## src/rtl/sdram_scheduler.sv

```systemverilog
// Command-level SDRAM scheduler: grants the pins to the read or write burst engine
// round-robin and interleaves periodic PRECHARGE-ALL + AUTO REFRESH sequences.
module sdram_scheduler #(
  parameter int unsigned REFRESH_INTERVAL = 1560,
  parameter int unsigned TRP              = 2,
  parameter int unsigned TRFC             = 7
) (
  input  logic        clk,
  input  logic        rst,
  input  logic        rd_req,
  input  logic [13:0] rd_address,
  input  logic [23:0] rd_count,
  output logic        rd_ack,
  input  logic        wr_req,
  input  logic [13:0] wr_address,
  input  logic [23:0] wr_count,
  output logic        wr_ack,
  output logic        rd_en,
  output logic [13:0] rd_read_address,
  output logic [23:0] rd_read_count,
  input  logic        rd_done,
  input  logic [3:0]  rd_cmd,
  input  logic [11:0] rd_addr,
  input  logic [1:0]  rd_bank,
  output logic        wr_en,
  output logic [13:0] wr_write_address,
  output logic [23:0] wr_write_count,
  input  logic        wr_done,
  input  logic [3:0]  wr_cmd,
  input  logic [11:0] wr_addr,
  input  logic [1:0]  wr_bank,
  output logic [3:0]  sdram_cmd,
  output logic [11:0] sdram_addr,
  output logic [1:0]  sdram_bank,
  output logic        busy,
  output logic        refresh_late
);

  localparam logic [3:0]  CmdNop      = 4'b0111;
  localparam logic [3:0]  CmdPre      = 4'b0010;
  localparam logic [3:0]  CmdRef      = 4'b0001;
  localparam logic [15:0] TimerReload = 16'(REFRESH_INTERVAL - 1);
  localparam logic [7:0]  TrpLast     = 8'(TRP - 1);
  localparam logic [7:0]  TrfcLast    = 8'(TRFC - 1);

  typedef enum logic [3:0] {
    StIdle, StRdStart, StRdBusy, StWrStart, StWrBusy,
    StRefPre, StRefTrp, StRefAr, StRefTrfc
  } state_e;

  state_e      state_q, state_d;
  logic [15:0] timer_q, timer_d;
  logic [7:0]  wait_cnt_q, wait_cnt_d;
  logic        ref_pending_q, ref_pending_d;
  logic        last_wr_q, last_wr_d;
  logic        rd_ack_d, wr_ack_d, rd_en_d, wr_en_d, late_d;
  logic [13:0] rd_address_d, wr_address_d;
  logic [23:0] rd_count_d, wr_count_d;
  logic [3:0]  cmd_q, cmd_d;
  logic [11:0] addr_q, addr_d;
  logic [1:0]  bank_q, bank_d;
  logic        expire, ref_start, rd_ok, wr_ok, pick_rd;

  always_comb begin
    state_d      = state_q;
    wait_cnt_d   = wait_cnt_q;
    last_wr_d    = last_wr_q;
    rd_ack_d     = 1'b0;
    wr_ack_d     = 1'b0;
    rd_en_d      = 1'b0;
    wr_en_d      = 1'b0;
    rd_address_d = rd_read_address;
    rd_count_d   = rd_read_count;
    wr_address_d = wr_write_address;
    wr_count_d   = wr_write_count;

    expire  = (timer_q == 16'd0);
    timer_d = expire ? TimerReload : timer_q - 16'd1;

    // A request whose ack is still high was just served as zero-count; do not grant it twice.
    rd_ok   = rd_req & ~rd_ack;
    wr_ok   = wr_req & ~wr_ack;
    pick_rd = rd_ok & (~wr_ok | last_wr_q);

    case (state_q)
      StIdle: begin
        if (ref_pending_q) begin
          state_d = StRefPre;
        end else if (pick_rd) begin
          rd_ack_d  = 1'b1;
          last_wr_d = 1'b0;
          if (rd_count != 24'd0) begin
            rd_address_d = rd_address;
            rd_count_d   = rd_count;
            state_d      = StRdStart;
          end
        end else if (wr_ok) begin
          wr_ack_d  = 1'b1;
          last_wr_d = 1'b1;
          if (wr_count != 24'd0) begin
            wr_address_d = wr_address;
            wr_count_d   = wr_count;
            state_d      = StWrStart;
          end
        end
      end
      StRdStart: begin
        rd_en_d = 1'b1;
        state_d = StRdBusy;
      end
      StRdBusy:  if (rd_done) state_d = StIdle;
      StWrStart: begin
        wr_en_d = 1'b1;
        state_d = StWrBusy;
      end
      StWrBusy:  if (wr_done) state_d = StIdle;
      StRefPre: begin
        wait_cnt_d = 8'd0;
        state_d    = StRefTrp;
      end
      StRefTrp: begin
        if (wait_cnt_q == TrpLast) state_d = StRefAr;
        else wait_cnt_d = wait_cnt_q + 8'd1;
      end
      StRefAr: begin
        wait_cnt_d = 8'd0;
        state_d    = StRefTrfc;
      end
      StRefTrfc: begin
        if (wait_cnt_q == TrfcLast) state_d = StIdle;
        else wait_cnt_d = wait_cnt_q + 8'd1;
      end
      default: state_d = StIdle;
    endcase

    // A new expiry always wins over the clear on REF_PRE entry.
    ref_start     = (state_q == StIdle) & ref_pending_q;
    ref_pending_d = expire | (ref_pending_q & ~ref_start);
    late_d        = expire & ref_pending_q & ~ref_start;

    cmd_d  = CmdNop;
    addr_d = 12'd0;
    bank_d = 2'd0;
    case (state_d)
      StRefPre: begin
        cmd_d  = CmdPre;
        addr_d = 12'h400;
      end
      StRefAr: cmd_d = CmdRef;
      default: ;
    endcase
  end

  always_ff @(posedge clk or posedge rst) begin
    if (rst) begin
      state_q          <= StIdle;
      timer_q          <= TimerReload;
      wait_cnt_q       <= 8'd0;
      ref_pending_q    <= 1'b0;
      last_wr_q        <= 1'b1;
      rd_ack           <= 1'b0;
      wr_ack           <= 1'b0;
      rd_en            <= 1'b0;
      wr_en            <= 1'b0;
      refresh_late     <= 1'b0;
      rd_read_address  <= 14'd0;
      rd_read_count    <= 24'd0;
      wr_write_address <= 14'd0;
      wr_write_count   <= 24'd0;
      cmd_q            <= CmdNop;
      addr_q           <= 12'd0;
      bank_q           <= 2'd0;
    end else begin
      state_q          <= state_d;
      timer_q          <= timer_d;
      wait_cnt_q       <= wait_cnt_d;
      ref_pending_q    <= ref_pending_d;
      last_wr_q        <= last_wr_d;
      rd_ack           <= rd_ack_d;
      wr_ack           <= wr_ack_d;
      rd_en            <= rd_en_d;
      wr_en            <= wr_en_d;
      refresh_late     <= late_d;
      rd_read_address  <= rd_address_d;
      rd_read_count    <= rd_count_d;
      wr_write_address <= wr_address_d;
      wr_write_count   <= wr_count_d;
      cmd_q            <= cmd_d;
      addr_q           <= addr_d;
      bank_q           <= bank_d;
    end
  end

  // Engines own the pins combinationally while their burst runs.
  always_comb begin
    sdram_cmd  = cmd_q;
    sdram_addr = addr_q;
    sdram_bank = bank_q;
    if (state_q == StRdBusy) begin
      sdram_cmd  = rd_cmd;
      sdram_addr = rd_addr;
      sdram_bank = rd_bank;
    end else if (state_q == StWrBusy) begin
      sdram_cmd  = wr_cmd;
      sdram_addr = wr_addr;
      sdram_bank = wr_bank;
    end
  end

  assign busy = (state_q != StIdle);

endmodule

```

## config.mk

```make
export PLATFORM = asap7
export DESIGN_NAME = sdram_scheduler
export DESIGN_NICKNAME = d
export VERILOG_FILES = /design/src/rtl/sdram_scheduler.sv
export SDC_FILE = /design/constraint.sdc
export NUM_CORES = 1
export LEC_CHECK = 0
export ABC_AREA = 1
export BUFFER_PORTS_ARGS = -buffer_cell BUFx2_ASAP7_75t_R
export CORE_MARGIN = 1.5
export CORE_UTILIZATION = 53
export CORNER = BC
export DETAILED_ROUTE_END_ITERATION = 8
export GPL_TIMING_DRIVEN = 0
export PLACE_DENSITY_LB_ADDON = 0.05
export SLEW_MARGIN = 20
export SYNTH_ARGS = -nofsm -noshare
export SYNTH_HDL_FRONTEND = slang
export SYNTH_SLANG_ARGS = --single-unit
export TNS_END_PERCENT = 100
```

## constraint.sdc

```tcl
# times in ps, capacitances in fF
create_clock -name clk -period 510 [get_ports clk]
set_input_delay 153 -clock clk [delete_from_list [all_inputs] [get_ports clk]]
set_output_delay 153 -clock clk [all_outputs]
set_load 2 [all_outputs]
```

# [Yosys cells after proc, flatten, opt, wreduce, memory -nomap -nowiden]
# Index checks and enable logic that the tools add are counted.
[totals] register_bits=127 in_bits=118
[classes] addsub=2 eq_ne=14 mux=33 bitwise=15 reduce_logical=12
[op_table] operator="24-bit nonzero test" n=2
[op_table] operator="4-bit 2-to-1 mux" n=11
[op_table] operator="4-bit case mux with 9 select lines" n=1
[op_table] operator="4-bit by 3-bit equality test with 1-bit output, second input constant" n=6
[op_table] operator="12-bit 2-to-1 mux" n=2
[op_table] operator="8-bit case mux with 3 select lines" n=1
[op_table] operator="16-bit zero test" n=1
[op_table] operator="16-bit 2-to-1 mux" n=1
[op_table] operator="8-bit 2-to-1 mux" n=2
[op_table] operator="16-bit by 1-bit subtractor with 16-bit output, second input constant" n=1
[op_table] operator="1-bit 2-to-1 mux" n=11
[op_table] operator="11-bit 2-to-1 mux" n=1
[op_table] operator="8-bit by 1-bit adder with 8-bit output, second input constant" n=1
[op_table] operator="4-bit by 2-bit equality test with 1-bit output, second input constant" n=2
[op_table] operator="8-bit by 1-bit equality test with 1-bit output, second input constant" n=1
[op_table] operator="8-bit by 3-bit equality test with 1-bit output, second input constant" n=1
[op_table] operator="1-bit bitwise AND" n=7
[op_table] operator="1-bit NOT" n=6
[op_table] operator="3-bit case mux with 2 select lines" n=1
[op_table] operator="3-bit AND reduction" n=2
[op_table] operator="5-bit AND reduction" n=1
[op_table] operator="4-bit by 1-bit equality test with 1-bit output, second input constant" n=1
[op_table] operator="4-bit equality test, second input constant" n=1
[op_table] operator="4-bit zero test" n=1
[op_table] operator="8 further kinds" n=11

# [Longest topological paths before layout]
# Gate-level depths: netlist of the first run.
[depth] ltp_word=10 depth_mapped=9 depth_no_buf=9

# [Least setup slack after synthesis of the first run]
# OpenSTA, ideal clock, no wires.
[synth_timing] path_kind="input -> output" start="input wr_addr[10]" end="output sdram_addr[10]" t_arrival_ps=185.0 path_slack_ps=172.0 path_stages=2 n_path_buf=0 cell_sequence="AO21x1 OA22x2"
[synth_via] elab_chain_len=2
[synth_rtl] element="from (decl)" line_no="30" text="input logic [11:0] wr_addr,"
[synth_rtl] element="12-bit 2-to-1 mux" line_no="203" text="end else if (state_q == StWrBusy) begin"
[synth_rtl] element="12-bit 2-to-1 mux" line_no="199" text="if (state_q == StRdBusy) begin"
[synth_rtl] element="to (decl)" line_no="33" text="output logic [11:0] sdram_addr,"
# Every way passes these cells.

# [Worst setup path after layout of the first run]
[layout_timing] start="register state_q[0]" end="output sdram_addr[8]"
[layout_via] elab_chain_len=3
[layout_rtl] element="from (decl)" line_no="51" text="state_e state_q, state_d;"
[layout_rtl] element="from (signal assigned)" line_no="156" text="state_q <= StIdle;"
[layout_rtl] element="from (signal assigned)" line_no="174" text="state_q <= state_d;"
[layout_rtl] element="4-bit by 3-bit equality test with 1-bit output" line_no="203"
[layout_rtl] element="12-bit 2-to-1 mux" line_no="203"
[layout_rtl] element="12-bit 2-to-1 mux *" line_no="199"
# Mark *: on every way between the ends. The rest lies on a longest branch, timed or not.

==> results of run 1 <==
how the worst min path moves through the flow:
stage | start | end | slack, ps
CTS | timer_q[0] | timer_q[0] | 37
detailed placement | timer_q[0] | timer_q[0] | 39
finish | timer_q[0] | timer_q[0] | 37
floorplan | timer_q[0] | timer_q[0] | 36
global placement | timer_q[0] | timer_q[0] | 39
global route | timer_q[0] | timer_q[0] | 39
per-stage QoR:
step	TNS [ps]	cell area [sq um]	util	hold slack [ps]	std cells
after floorplan	0	94.3	-	36.4	769
after global placement	-413	113	0.686	38.5	1080
after CTS	0	119	0.725	37.2	1114
after detailed placement	0	114	0.691	38.5	1082
after global routing	0	119	0.725	38.8	1114
final	0	119	0.725	37.3	1114
synth_stat cells:
library cell  count  share of area
NAND3x2           1         0.0033
NOR2x1           34          0.033
DFFASRHQNx1     115           0.49
BUFx2            10         0.0082
AND2x4            1         0.0016
NOR3x2            1         0.0033
OA21x2            1         0.0011
OR2x2             1        0.00098
XOR2x2           11          0.020
AOI21x1           3         0.0039
AO21x1           14          0.014
BUFx6f            5         0.0082
AO32x1           14          0.018
NOR3x1            3         0.0054
OAI21x1          97           0.13
NAND3x1           8          0.014
AND3x1           10         0.0098
NAND2x1          91          0.089
NOR2x2            1         0.0016
OA22x2            4         0.0065
NAND2x2           2         0.0033
OR4x1            17          0.019
BUFx3             8         0.0078
TIEHIx1           1        0.00049
INVx1           184          0.090
AND3x4            1         0.0023
OA211x2           1         0.0013
AND2x2           11          0.011
XNOR2x2           3         0.0054
AND4x1            2         0.0023
metal layers:
metal	part of all wire	vias up
M6	0	0
M2	0.36	3498
M5	0.083	0
M3	0.43	469
M1	-	2584
M4	0.13	146
M7	0	-
power by group through the flow:
stage | clock (W) | sequential, W | combinational (W)
after floorplan | 0 | 0.000525 | 0.000612
after global placement | 0 | 0.000530 | 0.000839
after detailed placement | 0 | 0.000527 | 0.000844
after CTS | 0.000441 | 0.000522 | 0.000848
after global routing | 0.000453 | 0.000526 | 0.000884
final | 0.000437 | 0.000521 | 0.000840
area by class of cell:
cell class,instances,area (sq um)
flip-flops and latches,115,43.6
plain buffers,23,2.16
fillers,928,45.2
multi-input cells,332,35.5
inverters,184,8.08
tie cells,115,5.03
clock inverters,5,0.379
clock buffers,27,5.35
repair buffers,219,16.5
well taps,94,2.74
registers in the layout, summed over array words and instances (netlist names):
register and cells:
cmd_q 3, rd_read_count 24, wr_ack 1, ref_pending_q 1, rd_en 1, last_wr_q 1
timer_q 16, state_q 4, addr_q 1, rd_read_address 14, wr_en 1, refresh_late 1
rd_ack 1, wr_write_count 24, wr_write_address 14, wait_cnt_q 8
cell families after synthesis:
group,after synthesis,share of synthesized area
buffers and inverters,207,0.114
AND/OR/NAND/NOR,184,0.201
AO/OA/AOI/OAI,134,0.172
flip-flops,115,0.488
XOR/XNOR,14,0.0251
other,1,0.000490
worst reg2reg max path: stages, from the launching register on:
cell and delay (ps):
DFFASRHQNx1 46, INVx1 16, NOR2x1 11, INVx1 14, OR2x2 19, NOR3x2 26
AO21x1 23, BUFx3 21, OAI21x1 17
==> results_dict.tcl, run 1 <==
set metrics [dict create \
    status "completed" \
    clockBufferDepth 2 \
    busiest_layer "M2" \
    clock_latency_ps 60 \
    finalCritPeriodShare 0.825 \
    wl_m4_um 264 \
    skew_ps 3.40 \
    fmax_mhz 2380 \
    grt_overflow 0 \
    m2_length_um 706 \
    crit_path_max_incr_delay_ps 46 \
    worstPathRequired_ps 357 \
    powerDensity_mw_per_mm2 15100 \
    fin_nets 1125 \
    postSynthAreaPerCell_sq_um 0.136 \
    m4_usage 0.0503 \
    crit_cells 6 \
    h-tree-depth 4 \
    wl_m3_um 847 \
    die_w_um 16.0 \
    crit_slowest_cell "DFFASRHQNx1" \
    crit_buf_inv 4 \
    timing.slew.headroom 0.729 \
    yosysWarnings 1 \
    crit_family "buffers and inverters" \
    synth_area_sq_um 89.3 \
    period_needed_ps 421 \
    n_antenna_cell 0 \
    endpoint_kind "output pin" \
    p_seq_frac 0.290 \
    dpl.hpwl_mm 1.58 \
    pre_cts_ws_ps 146 \
    timing.rr.end "wait_cnt_q[7]" \
    startpoint_type "register" \
    drive_gt1_frac 0.308 \
    netlist_instances 655 \
    final_hold_viol_count 0 \
    cts_tree "built" \
    pin_count 218 \
    fin_ws_ps 89.2 \
    endpoint "sdram_addr[8]" \
    critPathKind "register to output pin" \
    ys_ff_latch 115 \
    p_sw_w 0.000688 \
    finalSetupViolCount 0 \
    grt_first_pass_wirelength_mm 3.12 \
    grt_setup_unrepaired "false" \
    tightest_slew_ps 86.6 \
    postCtsSetupBuffers 0 \
    clockPowerShare 0.243 \
    cp-startpoint "state_q[0]" \
    slew_viol_final 0 \
    cts_made_buffers 17 \
    cts_hold_buffers 0 \
    regToRegStartpoint "state_q[3]" \
    layout_commonest_cell "BUFx2" \
    cts.sinks 115 \
    routed_wl_mm 1.98 \
    hold-path-cell-count 0 \
    seq_area_frac_synth 0.488 \
    place.gp.congestion 0.591 \
    dieArea_sq_um 255 \
    path_clk_slew_ps 10 \
    ys_types 30 \
    arrival_ps 268 \
    start_util 0.543 \
    final_cell_mix "BUFx2 (227), INVx1 (183), DFFASRHQNx1 (115), TIEHIx1 (115), OAI21x1 (97)" \
    viasPerCell 6.01 \
    grtUsagem3 0.160 \
    hold_class "register to register" \
    worst_r2r_path_depth 8 \
    use_m2 0.210 \
    path_cells "INVx1, OR4x1, INVx1, BUFx2, AO32x1, BUFx2" \
    irDropWorstVdd_mv 4.41 \
    cp_max_fo 10 \
    cts_root_buffer "BUFx4" \
    drt_pass1_iterations 4 \
    die_h_um 16.0 \
    gr-usage-all-layers 0.0944 \
    power_w 0.00180 \
    syn2layout_area_growth_pct 33.5 \
    pwr-share-comb 0.467 \
    core_sq_um 164 \
    grt_pass1_vias 6202 \
    dr_total_vias 6697 \
    drv_cap 0 \
    rrSetupSlack_ps 300 \
    port_buffers 217 \
    cts_resized 0 \
    rows 47 \
    drc 0 \
    first_iter_violations 227 \
    p_sw_frac 0.383 \
    power_leakage_nw 57.5 \
    ant_nets 0 \
    grt_max_degree 50 \
    post_drt_wl_per_cell_um 1.78 \
    p_int_w 0.00111 \
]
Note: power is estimated with default switching activity, not from simulation.
==> inputs of run 2 (changes only) <==
--- a/config.mk
+++ b/config.mk
@@ -5,10 +5,10 @@
 export SDC_FILE = /design/constraint.sdc
 export NUM_CORES = 1
 export LEC_CHECK = 0
-export ABC_AREA = 1
+export ABC_AREA = 0
 export BUFFER_PORTS_ARGS = -buffer_cell BUFx2_ASAP7_75t_R
 export CORE_MARGIN = 1.5
-export CORE_UTILIZATION = 53
+export CORE_UTILIZATION = 47
 export CORNER = BC
 export DETAILED_ROUTE_END_ITERATION = 8
 export GPL_TIMING_DRIVEN = 0
==> constraint.sdc (replaced) <==
# times in ps, capacitances in fF
create_clock -name clk -period 386 [get_ports clk]
set_input_delay 115.8 -clock clk [delete_from_list [all_inputs] [get_ports clk]]
set_output_delay 115.8 -clock clk [all_outputs]
set_load 2 [all_outputs]
==> run 2 against run 1 <==
  * First-iteration DRC count fell by 48%
  * Register-to-register slack got worse by 140 ps
  * Synthesized area fell by 5.8%
  * Global-route usage fell by 0.22 points
  * Wire length rose by 2.6%
  * Critical path depth rose by 1
  * Synthesized cell count fell by 12%
  * Final cell count fell by 6.6%
  * Utilization fell by 8.0 points
  * Flip-flop and latch count did not move
  * Via count fell by 3.0%
  * Critical path type unchanged
  * Critical endpoint is now sdram_addr[1]
==> results_dict.tcl, run 2 <==
set metrics [dict create \
    status "completed" \
    place.gp.congestion 0.570 \
    dieArea_sq_um 268 \
    post_drt_wl_per_cell_um 1.95 \
    irDropWorstVdd_mv 5.89 \
    fin_hold_ws_ps 39.2 \
    yosysWarnings 1 \
    gr-usage-all-layers 0.0922 \
    postSynthAreaPerCell_sq_um 0.146 \
    die_w_um 16.4 \
    n_antenna_cell 0 \
    regToRegStartpoint "state_q[1]" \
    clockBufferDepth 2 \
    slew_viol_final 0 \
    min_to "timer_q[0]" \
    fmax_mhz 2670 \
    worst_r2r_path_depth 8 \
    critPathKind "register to output pin" \
    drc 0 \
    grt_first_pass_wirelength_mm 3.15 \
    finalSetupViolCount 0 \
    h-tree-depth 4 \
    cts_hold_buffers 0 \
    yosysTopAreaCell "DFFASRHQNx1" \
    ys_ff_latch 115 \
    synthTopCellsByCount "DFFASRHQNx1 (115), INVx1 (105), OA21x2 (84)" \
    ys.flop_type "DFFASRHQNx1" \
    ys_types 32 \
    synthArstFlopShare 1.00 \
    hold-path-cell-count 0 \
    reg_top3 "rd_read_count: 24 flops, wr_write_count: 24 flops, timer_q: 16 flops" \
    startpoint_type "register" \
    fillers 1019 \
    grt_overflow 0 \
    power_leakage_nw 60.9 \
    finalInstanceArea_sq_um 114 \
    synth_comb_area_leader "simple AND/OR/NAND/NOR gates" \
    path_clk_slew_ps 11 \
    dpl.hpwl_mm 1.62 \
    final_hold_viol_count 0 \
    worstPathRequired_ps 270 \
    synthXorXnorAreaFrac 0.0229 \
    drt_pass1_iterations 4 \
    cts_root_buffer "BUFx4" \
    routed_wl_mm 2.03 \
    cts_made_buffers 17 \
    synth-adder-area-share 0 \
    core_sq_um 176 \
    skew_ps 5.94 \
    synth_compound_area_frac 0.170 \
    synth.most_common_cell "DFFASRHQNx1" \
    start_util 0.477 \
    timing.slew.headroom 0.669 \
    ant_nets 0 \
    finalCritPeriodShare 0.972 \
    cts.sinks 115 \
    seq_area_frac_synth 0.518 \
    die_h_um 16.4 \
    tns_ps 0 \
    timing.rr.end "wr_write_count[22]" \
    grt_pass1_vias 6309 \
    arrival_ps 259 \
    rrSetupSlack_ps 162 \
    post_dp_cell_area_sq_um 108 \
    pin_count 218 \
    cp_max_fo 10 \
    cts_tree "built" \
    dr_total_vias 6499 \
    endpoint_kind "output pin" \
    powerDensity_mw_per_mm2 21800 \
    grt_max_degree 49 \
    grt_setup_unrepaired "false" \
    rows 49 \
    viasPerCell 6.24 \
    synthTopCellsByArea "DFFASRHQNx1 (52%), OA21x2 (10%), INVx1 (5.5%)" \
    yosysTopAreaCellShare 0.518 \
    drv_cap 0 \
    syn2layout_area_growth_pct 35.3 \
    netlist_instances 575 \
    synthSimpleGateAreaFrac 0.202 \
    synth_area_sq_um 84.1 \
    final_cell_mix "BUFx2 (235), DFFASRHQNx1 (115), TIEHIx1 (115)" \
    fin_nets 1048 \
    layout_commonest_cell "BUFx2" \
    period_needed_ps 375 \
    tightest_slew_ps 106 \
    port_buffers 217 \
    clock_latency_ps 63 \
    drive_gt1_frac 0.483 \
    hold_class "register to register" \
    min_from "timer_q[0]" \
    first_iter_violations 119 \
]
-- run 2: routing by layer --
| metal | wire (um) | vias to the layer above | global-route usage |
|---|---|---|---|
| M5 | 174 | 0 | 0.0452 |
| M3 | 915 | 451 | 0.170 |
| M1 | - | 2455 | - |
| M2 | 685 | 3437 | 0.192 |
| M7 | 0 | - | 0 |
| M6 | 0 | 0 | 0 |
| M4 | 257 | 156 | 0.0510 |
-- run 2: final cells by class --
cell class,count,area [sq um],share of cell area
Sequential cell,115,43.6,0.383
Multi-Input combinational cell,326,33.3,0.292
Buffer,28,2.68,0.0236
Clock inverter,10,0.889,0.00781
Inverter,105,4.62,0.0406
Tie cell,115,5.03,0.0442
Timing Repair Buffer,222,16.7,0.147
Clock buffer,22,4.16,0.0365
Tap cell,98,2.86,0.0251
-- run 2: cells by family (layout without fill, tap and decap cells) --
group           count (synthesis)  after routing
simple gates                  182            182
buf+inv                       133            387
compound gates                132            132
other cells                     1            115
xor+xnor                       12             12
flops                         115            115
-- run 2: how the worst max path moves through the flow --
stage | start | endpoint | slack, ps | cells past startpoint
6_report | state_q[1] | sdram_addr[1] | 11 | 7
2_1_floorplan | state_q[2] | sdram_cmd[2] | 85 | 7
3_3_place_gp | rst | last_wr_q | 56 | 2
4_1_cts | state_q[2] | sdram_cmd[2] | 5 | 8
3_5_place_dp | state_q[2] | sdram_cmd[2] | 59 | 8
5_1_grt | state_q[2] | sdram_cmd[0] | 1 | 8
-- run 2: repair_timing --
action / in CTS / in global routing
gates resized for setup: 2 / 0
hold endpoints to repair: 0 / 0
setup endpoints to repair: 14 / 10
setup buffers: 1 / 2
-- run 2: critical path: stages (launching register included) --
cell         delay, ps
DFFASRHQNx1         44
BUFx2               28
INVx1               12
AND2x2              16
AND3x1              33
BUFx2               27
AO22x1              21
BUFx2               16
-- run 2: per-stage QoR --
stage	cells	power, W	setup WS (ps)	utilization
after floorplan	689	0.00164	84.8	-
after global placement	1004	0.00195	56.3	0.611
after detailed placement	1006	0.00197	59.5	0.615
after CTS	1039	0.00249	4.69	0.644
after global routing	1041	0.00257	1.40	0.645
final	1041	0.00249	10.8	0.645
-- run 2: power by group --
group | leakage (nW) | total (W) | switching, W | internal (W)
Combinational | 42.6 | 0.00121 | 0.000563 | 0.000646
Clock | 4.57 | 0.000520 | 0.000206 | 0.000313
Sequential | 13.7 | 0.000757 | 0.0000879 | 0.000669
Total | 60.9 | 0.00249 | 0.000857 | 0.00163
==> inputs of run 3 (changes only) <==
--- a/config.mk
+++ b/config.mk
@@ -6,7 +6,7 @@
 export NUM_CORES = 1
 export LEC_CHECK = 0
 export ABC_AREA = 0
-export BUFFER_PORTS_ARGS = -buffer_cell BUFx2_ASAP7_75t_R
+export BUFFER_PORTS_ARGS = -buffer_cell BUFx4_ASAP7_75t_R
 export CORE_MARGIN = 1.5
 export CORE_UTILIZATION = 47
 export CORNER = BC
==> run 3 against run 2 <==
  * Register-to-register slack worse by 9 ps
  * Clock skew down 2.3 ps
  * Wire length up 0.59%
  * Sequential share of layout area down 2.1 points
  * Largest power group unchanged
  * Highest routed layer unchanged
==> results_dict.tcl, run 3 (synthesis gave the netlist of run 2 again) <==
set metrics [dict create \
    rows 49 \
    finalSetupViolCount 0 \
    fillers 978 \
    reg_top3 "rd_read_count: 24 flops, wr_write_count: 24 flops, timer_q: 16 flops" \
    rrSetupSlack_ps 153 \
    routed_wl_mm 2.05 \
    core_sq_um 176 \
    drive_gt1_frac 0.483 \
    first_iter_violations 136 \
    drc 0 \
    start_util 0.477 \
    period_needed_ps 376 \
    clockPowerShare 0.203 \
    clockBufferDepth 2 \
    cts_hold_buffers 0 \
    p_sw_frac 0.319 \
    grt_setup_unrepaired "false" \
    grt_pass1_vias 6332 \
    post_drt_wl_per_cell_um 1.97 \
    viasPerCell 6.30 \
    h-tree-depth 4 \
    grt_overflow 0 \
    clock_latency_ps 61 \
    irDropWorstVdd_mv 5.44 \
    hold_class "register to register" \
    syn2layout_area_growth_pct 43.2 \
    finalCritPeriodShare 0.973 \
    cts_root_buffer "BUFx4" \
    cts_tree "built" \
    slew_viol_final 0 \
    powerDensity_mw_per_mm2 22000 \
    fmax_mhz 2660 \
    status "completed" \
    die_w_um 16.4 \
    gr-usage-all-layers 0.0936 \
    cts.sinks 115 \
    stdcell_count 1040 \
    placed_cells_incl_taps 1006 \
    fin_nets 1047 \
    cp_max_fo 10 \
    n_antenna_cell 0 \
    timing.slew.headroom 0.681 \
    grt_max_degree 46 \
    die_h_um 16.4 \
    p_sw_w 0.000845 \
    ant_nets 0 \
    path_clk_slew_ps 10 \
    port_buffers 217 \
    endpoint_kind "output pin" \
    worstPathRequired_ps 270 \
    layout_commonest_cell "BUFx4" \
    arrival_ps 260 \
    dpl.hpwl_mm 1.65 \
    place.gp.congestion 0.572 \
    skew_ps 3.59 \
    pwr-share-comb 0.509 \
    p_int_w 0.00180 \
    final_cell_mix "BUFx4 (218), DFFASRHQNx1 (115), TIEHIx1 (115)" \
    dr_total_vias 6550 \
    p_seq_frac 0.288 \
    startpoint_type "register" \
    critPathKind "register to output pin" \
    drv_cap 0 \
    cts_made_buffers 17 \
    pin_count 218 \
    dieArea_sq_um 268 \
    tightest_slew_ps 102 \
    tns_ps 0 \
    grt_first_pass_wirelength_mm 3.16 \
    drt_pass1_iterations 4 \
    power_leakage_nw 69.4 \
    final_hold_viol_count 0 \
]
-- run 3: changes by cell type in the layout (fill, tap and decap cells not counted) --
cell and delta:
INVx5 -3, BUFx3 -3, BUFx12 +2, BUFx4 +217, AND3x2 +1, AND3x1 -1, INVx3 +1, BUFx6f +3
INVx4 -2, BUFx2 -216
-- run 3: routing by layer --
layer / vias to the layer above / track usage / wire [um]
M5: 0 / 0.0539 / 197
M1: 2453 / - / -
M3: 431 / 0.171 / 913
M6: 0 / 0 / 0
M2: 3495 / 0.194 / 691
M4: 171 / 0.0480 / 243
M7: - / 0 / 0
-- run 3: worst paths after layout --
check | cells past startpoint | start | end
max | 8 | state_q[2] | sdram_addr[10]
min | 0 | timer_q[0] | timer_q[0]
max reg2reg | 8 | state_q[1] | wr_write_count[2]
min reg2reg | 0 | timer_q[0] | timer_q[0]
max in group asynchronous | 4 | rst | wr_write_address[3]
min in group asynchronous | 2 | rst | rd_read_count[7]
-- run 3: power groups by stage --
| stage | clock, W | sequential [W] | combinational [W] |
|---|---|---|---|
| 3_3_place_gp | 0 | 0.000770 | 0.00132 |
| 4_1_cts | 0.000542 | 0.000762 | 0.00134 |
| 3_5_place_dp | 0 | 0.000769 | 0.00133 |
| 5_1_grt | 0.000562 | 0.000769 | 0.00140 |
| 2_1_floorplan | 0 | 0.000761 | 0.000881 |
| 6_report | 0.000538 | 0.000761 | 0.00135 |
-- run 3: cell type report --
| class | count | area [sq um] | area share |
|---|---|---|---|
| buffer | 28 | 2.87 | 0.0238 |
| clock buffer | 26 | 4.77 | 0.0396 |
| clock inverter | 6 | 0.481 | 0.00399 |
| inverter | 105 | 4.62 | 0.0384 |
| multi-input combinational | 326 | 33.3 | 0.276 |
| sequential | 115 | 43.6 | 0.362 |
| tap | 98 | 2.86 | 0.0237 |
| tie | 115 | 5.03 | 0.0418 |
| timing repair buffer | 221 | 23.0 | 0.191 |
-- run 3: stage by stage --
step | utilization | area [sq um] | total power, W | setup slack, ps | hold slack [ps]
4_1_cts | 0.681 | 120 | 0.00265 | 3.24 | 39.9
2_1_floorplan | - | 89.1 | 0.00164 | 84.8 | 38.6
5_1_grt | 0.683 | 120 | 0.00274 | 1.35 | 41.7
6_report | 0.683 | 120 | 0.00265 | 10.2 | 40.7
3_3_place_gp | 0.647 | 114 | 0.00209 | 53.6 | 40.3
3_5_place_dp | 0.651 | 115 | 0.00210 | 56.7 | 42.1
-- run 3: worst max-delay path: stages (launching register included) --
cell         delay [ps]
DFFASRHQNx1          51
BUFx6f               22
INVx1                11
AND4x1               33
BUFx6f               20
NOR2x1                8
OR3x1                21
OA21x2               13
BUFx4                19
-- run 3: what timing repair did --
item / in CTS / in global routing
setup buffers: 0 / 2
hold endpoints to repair: 0 / 0
setup endpoints to repair: 14 / 14
pin swaps: 0 / 0
resized for setup: 4 / 3
